$ cat src/rtl/neo_pattern_gen.sv
// neo_pattern_gen: loads every colour byte of a NeoPixel frame, requests a send, idles a gap.
// Optional brightness right-shift by dim_shift when DIM_EN is defined.
module neo_pattern_gen #(
    parameter int NUM_PIXELS = 8,
    parameter int COLOR_W    = 8,
    parameter int PIX_W      = $clog2(NUM_PIXELS),
    parameter int GAP_W      = 16
) (
    input  logic               clock,
    input  logic               reset,
    input  logic               enable,
    input  logic [1:0]         mode,
    input  logic [COLOR_W-1:0] base_level,
    input  logic [GAP_W-1:0]   gap_cycles,
    input  logic [2:0]         dim_shift,
    input  logic               ready_to_load,
    input  logic               ready_to_send,
    output logic [PIX_W-1:0]   pixel_index,
    output logic [1:0]         color_index,
    output logic [COLOR_W-1:0] color_level,
    output logic               load_color,
    output logic               send_it,
    output logic               frame_done,
    output logic [15:0]        phase
);

    typedef enum logic [1:0] {IDLE, LOAD, SENDWAIT, GAP} state_t;

    state_t             state;
    state_t             state_nx;
    logic [1:0]         mode_q;
    logic [COLOR_W-1:0] base_q;
    logic [PIX_W-1:0]   pix_cnt;
    logic [1:0]         col_cnt;
    logic [GAP_W-1:0]   gap_cnt;
    logic [15:0]        phase_q;

    logic take_load;
    logic last_write;
    logic take_send;
    logic gap_done;
    logic frame_start;

    assign take_load   = (state == LOAD) && ready_to_load;
    assign last_write  = take_load && (pix_cnt == PIX_W'(NUM_PIXELS - 1))
                         && (col_cnt == 2'd2);
    assign take_send   = (state == SENDWAIT) && ready_to_send;
    assign gap_done    = (state == GAP) && (gap_cnt == '0);
    assign frame_start = enable && ((state == IDLE) || gap_done);

    always_ff @(posedge clock or posedge reset) begin
        if (reset) begin
            state <= IDLE;
        end else begin
            state <= state_nx;
        end
    end

    always_comb begin
        state_nx = state;
        unique case (state)
            IDLE:     if (enable) state_nx = LOAD;
            LOAD:     if (last_write) state_nx = SENDWAIT;
            SENDWAIT: if (ready_to_send) state_nx = GAP;
            GAP:      if (gap_cnt == '0) state_nx = enable ? LOAD : IDLE;
            default:  state_nx = IDLE;
        endcase
    end

    // Frame settings are captured only at frame start.
    always_ff @(posedge clock or posedge reset) begin
        if (reset) begin
            mode_q  <= '0;
            base_q  <= '0;
            pix_cnt <= '0;
            col_cnt <= '0;
            gap_cnt <= '0;
            phase_q <= '0;
        end else begin
            if (frame_start) begin
                mode_q  <= mode;
                base_q  <= base_level;
                pix_cnt <= '0;
                col_cnt <= '0;
            end else if (take_load) begin
                if (col_cnt == 2'd2) begin
                    col_cnt <= '0;
                    pix_cnt <= pix_cnt + PIX_W'(1);
                end else begin
                    col_cnt <= col_cnt + 2'd1;
                end
            end
            if (take_send) begin
                gap_cnt <= gap_cycles;
            end else if ((state == GAP) && (gap_cnt != '0)) begin
                gap_cnt <= gap_cnt - GAP_W'(1);
            end
            if (gap_done) begin
                phase_q <= phase_q + 16'd1;
            end
        end
    end

    logic               chase_hit;
    logic [COLOR_W-1:0] ramp_lvl;
    logic [COLOR_W-1:0] pat_lvl;
    logic [COLOR_W-1:0] out_lvl;

    assign chase_hit = (32'(pix_cnt) == (32'(phase_q) % 32'(NUM_PIXELS)))
                       && (32'(col_cnt) == (32'(phase_q) % 32'd3));
    assign ramp_lvl  = base_q + COLOR_W'({pix_cnt, 3'b000})
                       + COLOR_W'({col_cnt, 5'b00000}) + COLOR_W'(phase_q);

    always_comb begin
        pat_lvl = '0;
        unique case (mode_q)
            2'd0: pat_lvl = base_q;
            2'd1: if (chase_hit) pat_lvl = base_q;
            2'd2: pat_lvl = ramp_lvl;
            2'd3: if (!phase_q[0]) pat_lvl = base_q;
            default: pat_lvl = '0;
        endcase
    end

`ifdef DIM_EN
    assign out_lvl = (32'(dim_shift) >= COLOR_W) ? '0 : (pat_lvl >> dim_shift);
`else
    logic dim_unused;
    assign dim_unused = ^dim_shift;
    assign out_lvl    = pat_lvl;
`endif

    logic               load_d;
    logic               send_d;
    logic [PIX_W-1:0]   pix_d;
    logic [1:0]         col_d;
    logic [COLOR_W-1:0] lvl_d;

    always_comb begin
        load_d = take_load;
        send_d = take_send;
        pix_d  = '0;
        col_d  = '0;
        lvl_d  = '0;
        if (take_load) begin
            pix_d = pix_cnt;
            col_d = col_cnt;
            lvl_d = out_lvl;
        end
    end

    always_ff @(posedge clock or posedge reset) begin
        if (reset) begin
            load_color  <= 1'b0;
            send_it     <= 1'b0;
            frame_done  <= 1'b0;
            pixel_index <= '0;
            color_index <= '0;
            color_level <= '0;
        end else begin
            load_color  <= load_d;
            send_it     <= send_d;
            frame_done  <= send_d;
            pixel_index <= pix_d;
            color_index <= col_d;
            color_level <= lvl_d;
        end
    end

    assign phase = phase_q;

endmodule

$ cat config.mk
export PLATFORM = ihp-sg13g2
export DESIGN_NAME = neo_pattern_gen
export DESIGN_NICKNAME = d
export VERILOG_FILES = /design/src/rtl/neo_pattern_gen.sv
export SDC_FILE = /design/constraint.sdc
export NUM_CORES = 1
export LEC_CHECK = 0
export BUFFER_PORTS_ARGS = -buffer_cell sg13g2_buf_4
export CAP_MARGIN = 20
export CORE_MARGIN = 35
export CORE_UTILIZATION = 45
export CTS_CLUSTER_SIZE = 8
export DETAILED_ROUTE_END_ITERATION = 8
export PLACE_DENSITY = 0.65
export SLEW_MARGIN = 20
export SYNTH_ARGS = -nofsm -noshare
export SYNTH_HDL_FRONTEND = slang
export SYNTH_SLANG_ARGS = --single-unit
$ cat constraint.sdc
create_clock -name clock -period 3.2 [get_ports clock]
set_clock_uncertainty 0.1 [all_clocks]
set_input_delay 0.16 -clock clock [delete_from_list [all_inputs] [get_ports clock]]
set_output_delay 0.16 -clock clock [all_outputs]
set_load 0.01 [all_outputs]
==> flow_summary.toml, run 1 <==
[floorplan]
taps = 0
die_width_microns = 203.0
initial_core_util_pct = 46.75
die_area_sq_mm = 0.04121
rows = 34
ioPinCount = 66
coreArea_sq_mm = 0.01703
die_h_microns = 203.0

[worst_setup_path]
rr_worst_depth = 19
cp-startpoint = "phase[12]"
critPathCaptureType = "register"
start_kind = "register"
worstReg2RegStart = "phase[12]"
reg2reg_slack_ns = 0.19
worstPathArrival_ns = 3.11
worstSetupEndpoint = "color_level[1]"
path_max_fanout = 8
crit_required_ns = 3.30
timing.rr.end = "color_level[1]"
worstSetupPathType = "reg -> reg"

[detailed_routing]
wl_metal3_microns = 7299
dr.pass1.iters = 4
vias = 4120
wirelength_metal2_microns = 9061
detail-route-antenna-nets = 0
wl_metal4_microns = 416
drc = 0
wl_per_cell_microns = 24.75
drt-initial-drc-count = 292
wirelength_microns = 16780
avgViaCountPerCell = 6.077
highest_layer = "Metal5"

[synth]
synth_cell_types = 33
netlist_instances = 553
yosys_warnings = 1
ys_seq_elements = 64
syn_avg_cell_area_sq_um = 14.39
ys_seq_area_share_pct = 39.39
synth.top_cell.area_share_pct = 39.39
synth_area_leader_cell = "dfrbpq_1"
synth_area_sq_mm = 0.007960
syn_nets = 587
ys_top_cells_by_area = "dfrbpq_1 (39%), xnor2_1 (8.2%), o21ai_1 (5.4%), a21oi_1 (5.1%), nor2_1 (4.9%)"

[pwr]
pwr-share-clk_pct = 22.4
combPwrFrac_pct = 23.8
leakage_nw = 516.6
p_seq_share_pct = 53.8
power_mw = 2.677
intPower_mw = 2.027
vdd_drop_max_mv = 3.134
power_density_mw_per_mm2 = 272.8
switchingPower_mw = 0.6501
switching_share_pct = 24.28

[clock_network]
cts.reportedPaths.clkPinSlew_ns = 0.03
ctsRootBufferMaster = "buf_4"
htree_levels = 4
numCtsBuffers = 17
cts_tree = "done"
clock_latency_ns = 0.33
clockBufferDepth = 2
cts_sinks = 64

[global_routing]
grt_usage_pct = 5.402
antenna_found_initial = 0
grt_start_max_net_pins = 17
overflow = 0
grt_pass1_vias = 4171
grt_pass1_wl_microns = 26470

[finish]
nets = 714
fillers = 925
design_area_sq_mm = 0.009812
n_antenna_cell = 0
final_cells = 678
drive_above_1_share_pct = 14.75
area_delta_synth_final_pct = 23.27

[sta]
final-setup-viol-count = 0
slew_violations = 0
finalHoldViolCount = 0
drv_fanout = 1
maxSlewHeadroom_pct = 78.99
max_clock_freq_mhz = 332.1
worstMarginPinSlew_ns = 0.5268
fin_ws_ns = 0.1893
period_share_pct = 94.09
layout_min_cycle_time_ns = 3.011

[hold_path]
worstHoldPathCells = 4
hp-start = "ready_to_send"
hp-class = "in -> reg"

[placed_design]
routabilityCongestion = 0.5114
dpl_worst_slack_ns = 0.01800
place_area_sq_mm = 0.008843
io_buffers = 62
place_hpwl_microns = 12950
dp_cells = 620

[run]
cap_violations = 0

[outcome]
status = "finished with violations"
violations = "max-fanout violations"
==> power by group through the flow <==
stage          clock (mW)  combinational [mW]  sequential, mW
3_3_place_gp            0               0.599            1.45
3_5_place_dp            0               0.614            1.45
5_1_grt             0.650               0.713            1.47
6_report            0.600               0.637            1.44
4_1_cts             0.614               0.640            1.44
2_1_floorplan           0               0.479            1.39
==> placed cells by master, fill, tap and decap left out, types with 13 or more instances in the layout <==
cell / n
a21oi_1: 45
and2_1: 16
buf_1: 51
buf_4: 64
buf_8: 16
dfrbpq_1: 62
dlygate4sd3_1: 27
inv_1: 31
mux2_1: 13
nand2_1: 46
nand3_1: 23
nor2_1: 54
nor3_1: 15
o21ai_1: 47
xnor2_1: 45
xor2_1: 17
==> flip-flops by register name, summed over array words and instances (netlist names) <==
signal	flops
gap_cnt	16
phase	16
base_q	8
color_level	8
pix_cnt	3
pixel_index	3
col_cnt	2
color_index	2
mode_q	2
state	2
frame_done	1
load_color	1
==> through the flow <==
step             TNS, ns  hold WS [ns]  util [%]
2_1_floorplan          0        0.1556         -
3_3_place_gp           0        0.1858     51.94
3_5_place_dp           0        0.1995     51.94
4_1_cts                0       0.01650     56.83
5_1_grt        -0.004077       0.05872     57.63
6_report               0       0.03838     57.63
==> synth_stat cells <==
| cell | number |
|---|---|
| nor3_1 | 16 |
| and2_1 | 16 |
| nor4_2 | 1 |
| a21oi_1 | 45 |
| mux2_1 | 13 |
| dfrbpq_1 | 64 |
| a21oi_2 | 1 |
| or2_1 | 6 |
| nand3_1 | 23 |
| and3_1 | 6 |
| buf_1 | 33 |
| buf_2 | 2 |
| nand2_1 | 47 |
| a21o_2 | 1 |
| nor2b_1 | 13 |
| a221oi_1 | 11 |
| buf_8 | 2 |
| and2_2 | 1 |
| nor4_1 | 5 |
| nand3b_1 | 4 |
| xor2_1 | 17 |
| a22oi_1 | 9 |
| a21o_1 | 12 |
| and4_1 | 2 |
| buf_4 | 4 |
| nor2_1 | 54 |
| xnor2_1 | 45 |
| nand2b_1 | 7 |
| o21ai_1 | 47 |
| or3_1 | 3 |
| nand4_1 | 11 |
| inv_1 | 31 |
| or4_1 | 1 |
==> worst max-delay path, cell delays in order (launching register included) <==
cell and delay (ns):
dfrbpq_1 0.18, buf_1 0.12, nor2b_1 0.15, and3_1 0.14, a221oi_1 0.05, buf_2 0.13
buf_1 0.08, nand4_1 0.05, nand4_1 0.14, a221oi_1 0.26, buf_1 0.14, nor3_1 0.04
a221oi_1 0.14, nand4_1 0.16, a221oi_1 0.26, mux2_1 0.15, a221oi_1 0.10, xnor2_1 0.12
or3_2 0.26, o21ai_1 0.11
==> layout make-up <==
class | instances | area [sq um] | area share (%)
multi-input cells | 417 | 4315 | 43.97
flip-flops and latches | 64 | 3139 | 31.99
repair buffers | 149 | 1798 | 18.32
clock buffers | 17 | 391.9 | 3.994
inverters | 31 | 168.7 | 1.720
==> logic make-up after synthesis <==
| group | Yosys count | share of synthesized area, % |
|---|---|---|
| AO/OA/AOI/OAI | 126 | 16.00 |
| XOR/XNOR | 62 | 11.31 |
| buffers and inverters | 72 | 6.679 |
| flip-flops | 64 | 39.39 |
| multiplexers | 13 | 2.963 |
| AND/OR/NAND/NOR | 216 | 23.66 |
==> routing by layer <==
layer	track usage, %	vias up
Metal1	-	2179
Metal3	8.511	95
Metal5	0	-
Metal2	13.62	1842
Metal4	0	4
==> repair_timing <==
action | in CTS | in global routing
hold endpoints to repair | 27 | 0
resized for setup | 0 | 10
endpoints found under the setup margin | 2 | 8
hold buffers | 27 | 0
pin swaps | 1 | 12
setup buffers | 0 | 14
==> worst min path at each step <==
| stage | slack [ns] | end |
|---|---|---|
| 2_1_floorplan | 0.16 | base_q[0] |
| 3_3_place_gp | 0.19 | gap_cnt[15] |
| 3_5_place_dp | 0.20 | gap_cnt[15] |
| 4_1_cts | 0.02 | state[0] |
| 5_1_grt | 0.06 | state[0] |
| 6_report | 0.04 | state[0] |
No activity file was read; power rests on OpenSTA's default activity.
==> inputs of run 2 (changes only) <==
BUFFER_PORTS_ARGS = default   (was -buffer_cell sg13g2_buf_4)
DONT_BUFFER_PORTS = 1   (was default)
PLACE_DENSITY = default   (was 0.65)
==> run 2 against run 1 <==
  * The run still ends with max-fanout violations unresolved
  * Final area fell by 9.2%
  * Sequential power about the same
  * Via count fell by 2.4%
  * Die area unchanged
  * Maximum frequency fell by 0.50%
  * First-iteration DRC count is 14% higher
  * Critical path type unchanged
  * Highest routed layer is now Metal4
==> flow_summary.toml, run 2 (same netlist as run 1, synthesis figures left out) <==
[finish]
layout.cells.most_common = "dfrbpq_1"
postLayoutCoreUtil_pct = 52.36
nets = 653
area_delta_synth_final_pct = 11.99
multi_input_area_sq_mm = 0.004318
seq_area_sq_mm = 0.003135
final_cell_mix = "dfrbpq_1 (64), buf_1 (56), nor2_1 (54)"
drive_above_1_share_pct = 4.862
n_antenna_cell = 0
fillers = 944

[floorplan]
taps = 0
die_area_sq_mm = 0.04121
initial_core_util_pct = 46.75
die_h_microns = 203.0
die_width_microns = 203.0
rows = 34
ioPinCount = 66
coreArea_sq_mm = 0.01703

[detailed_routing]
drt-initial-drc-count = 334
wl_metal3_microns = 7173
wirelength_metal2_microns = 8665
dr.pass1.iters = 4
wl_per_cell_microns = 26.67
avgViaCountPerCell = 6.519
vias = 4022
wirelength_microns = 16450
wl_metal4_microns = 615
detail-route-antenna-nets = 0
drc = 0

[worst_setup_path]
critPathSlowestCell = "or3_2"
path_max_fanout = 8
path_common_cell = "a221oi_1"
crit_family = "simple AND/OR/NAND/NOR gates"
worstPathArrival_ns = 3.12
worstSetupPathType = "reg -> reg"
slowest_delay_ns = 0.26
path_cells = "nor2b_1 -> nor2b_2 -> a221oi_1 -> or3_2 -> buf_1 -> nand4_1 -> a221oi_1 -> buf_2 -> buf_1 -> nor3_1 -> a221oi_1 -> a221oi_1 -> nand2_1 -> mux2_1 -> a221oi_1 -> xnor2_1 -> or3_2 -> o21ai_1"
worst-path-buf-inv = 3
critPathCaptureType = "register"
start_kind = "register"
crit_required_ns = 3.30

[sta]
finalHoldViolCount = 0
worstMarginPinSlew_ns = 0.5147
drv_fanout = 1
final-setup-viol-count = 0
layout_min_cycle_time_ns = 3.026
maxSlewHeadroom_pct = 79.47
slew_violations = 0
max_clock_freq_mhz = 330.5
period_share_pct = 94.56

[global_routing]
antenna_found_initial = 0
grt_pass1_wl_microns = 25110
overflow = 0
grt_usage_pct = 5.187
grt_start_max_net_pins = 17
grt_pass1_vias = 3857

[clock_network]
htree_levels = 4
cts_sinks = 64
cts.reportedPaths.clkPinSlew_ns = 0.03
ctsRootBufferMaster = "buf_4"
clock_latency_ns = 0.33
cts_tree = "done"
numCtsBuffers = 17
clockBufferDepth = 2

[placed_design]
io_buffers = 0
place_hpwl_microns = 12560
routabilityCongestion = 0.5125

[pwr]
power_mw = 2.608
leakage_nw = 558.9
vdd_drop_max_mv = 4.483
power_density_mw_per_mm2 = 292.6

[outcome]
status = "finished with violations"
violations = "max-fanout violations"

[hold_path]
hp-class = "in -> reg"

[run]
cap_violations = 0
run 2: cell types whose count changed in the layout (fill, tap and decap cells not counted), moves of 2 or more:
cell,delta
buf_4,-63
buf_2,-4
dfrbpq_2,-2
dfrbpq_1,+2
buf_1,+5
run 2: path summary, 6_finish.rpt:
path / start / endpoint / slack (ns) / depth (start not counted)
max: phase[11] / color_level[0] / 0.17 / 18
min: ready_to_send / frame_done / 0.03 / 3
max reg2reg: phase[11] / color_level[0] / 0.17 / 18
min reg2reg: gap_cnt[15] / gap_cnt[15] / 0.20 / 2
max in group asynchronous: reset / base_q[6] / 2.11 / 4
min in group asynchronous: reset / pixel_index[1] / 0.07 / 1
run 2: final cells by class:
type,count,area share (%)
clock buffer,17,4.396
inverter,31,1.893
multi-input combinational,417,48.44
sequential,64,35.17
timing repair buffer,88,10.10
run 2: per-stage QoR:
stage	worst slack [ns]	instance area (sq um)	TNS (ns)	hold WS [ns]	instances
finish	0.1741	8914	0	0.03040	617
CTS	0.02272	8780	0	0.004387	603
global placement	0.1518	7931	0	0.1595	558
detailed placement	0.03584	7931	0	0.1615	558
global route	-0.01101	8914	-0.02703	0.03024	617
floorplan	0.4087	7960	0	0.1556	553
run 2: worst reg2reg max path, delay by kind of cell (launching register included):
kind / cells / stage delay [ns]
buf+inv: 3 / 0.32
simple gates: 7 / 1.20
xor+xnor: 1 / 0.10
flops: 1 / 0.24
compound gates: 6 / 0.79
mux: 1 / 0.14
run 2: what timing repair did:
item                                    in CTS  in global routing
endpoints found under the setup margin       0                  8
setup buffers                                0                 14
gates resized for setup                      0                  6
hold buffers                                28                  0
endpoints found under the hold margin       27                  0
run 2: report_power, final:
group          total, mW  switching (mW)  internal (mW)
clock              0.597           0.220          0.376
sequential          1.46           0.144           1.32
combinational      0.547           0.279          0.269
total               2.61           0.643           1.96
run 2: metal layers:
layer   up-vias  GRT usage [%]  share of wire [%]
Metal1     2056              -                  -
Metal2     1826          12.85                 53
Metal3      140          8.304                 44
Metal4        0        0.06258                3.7
Metal5        -              0                  0
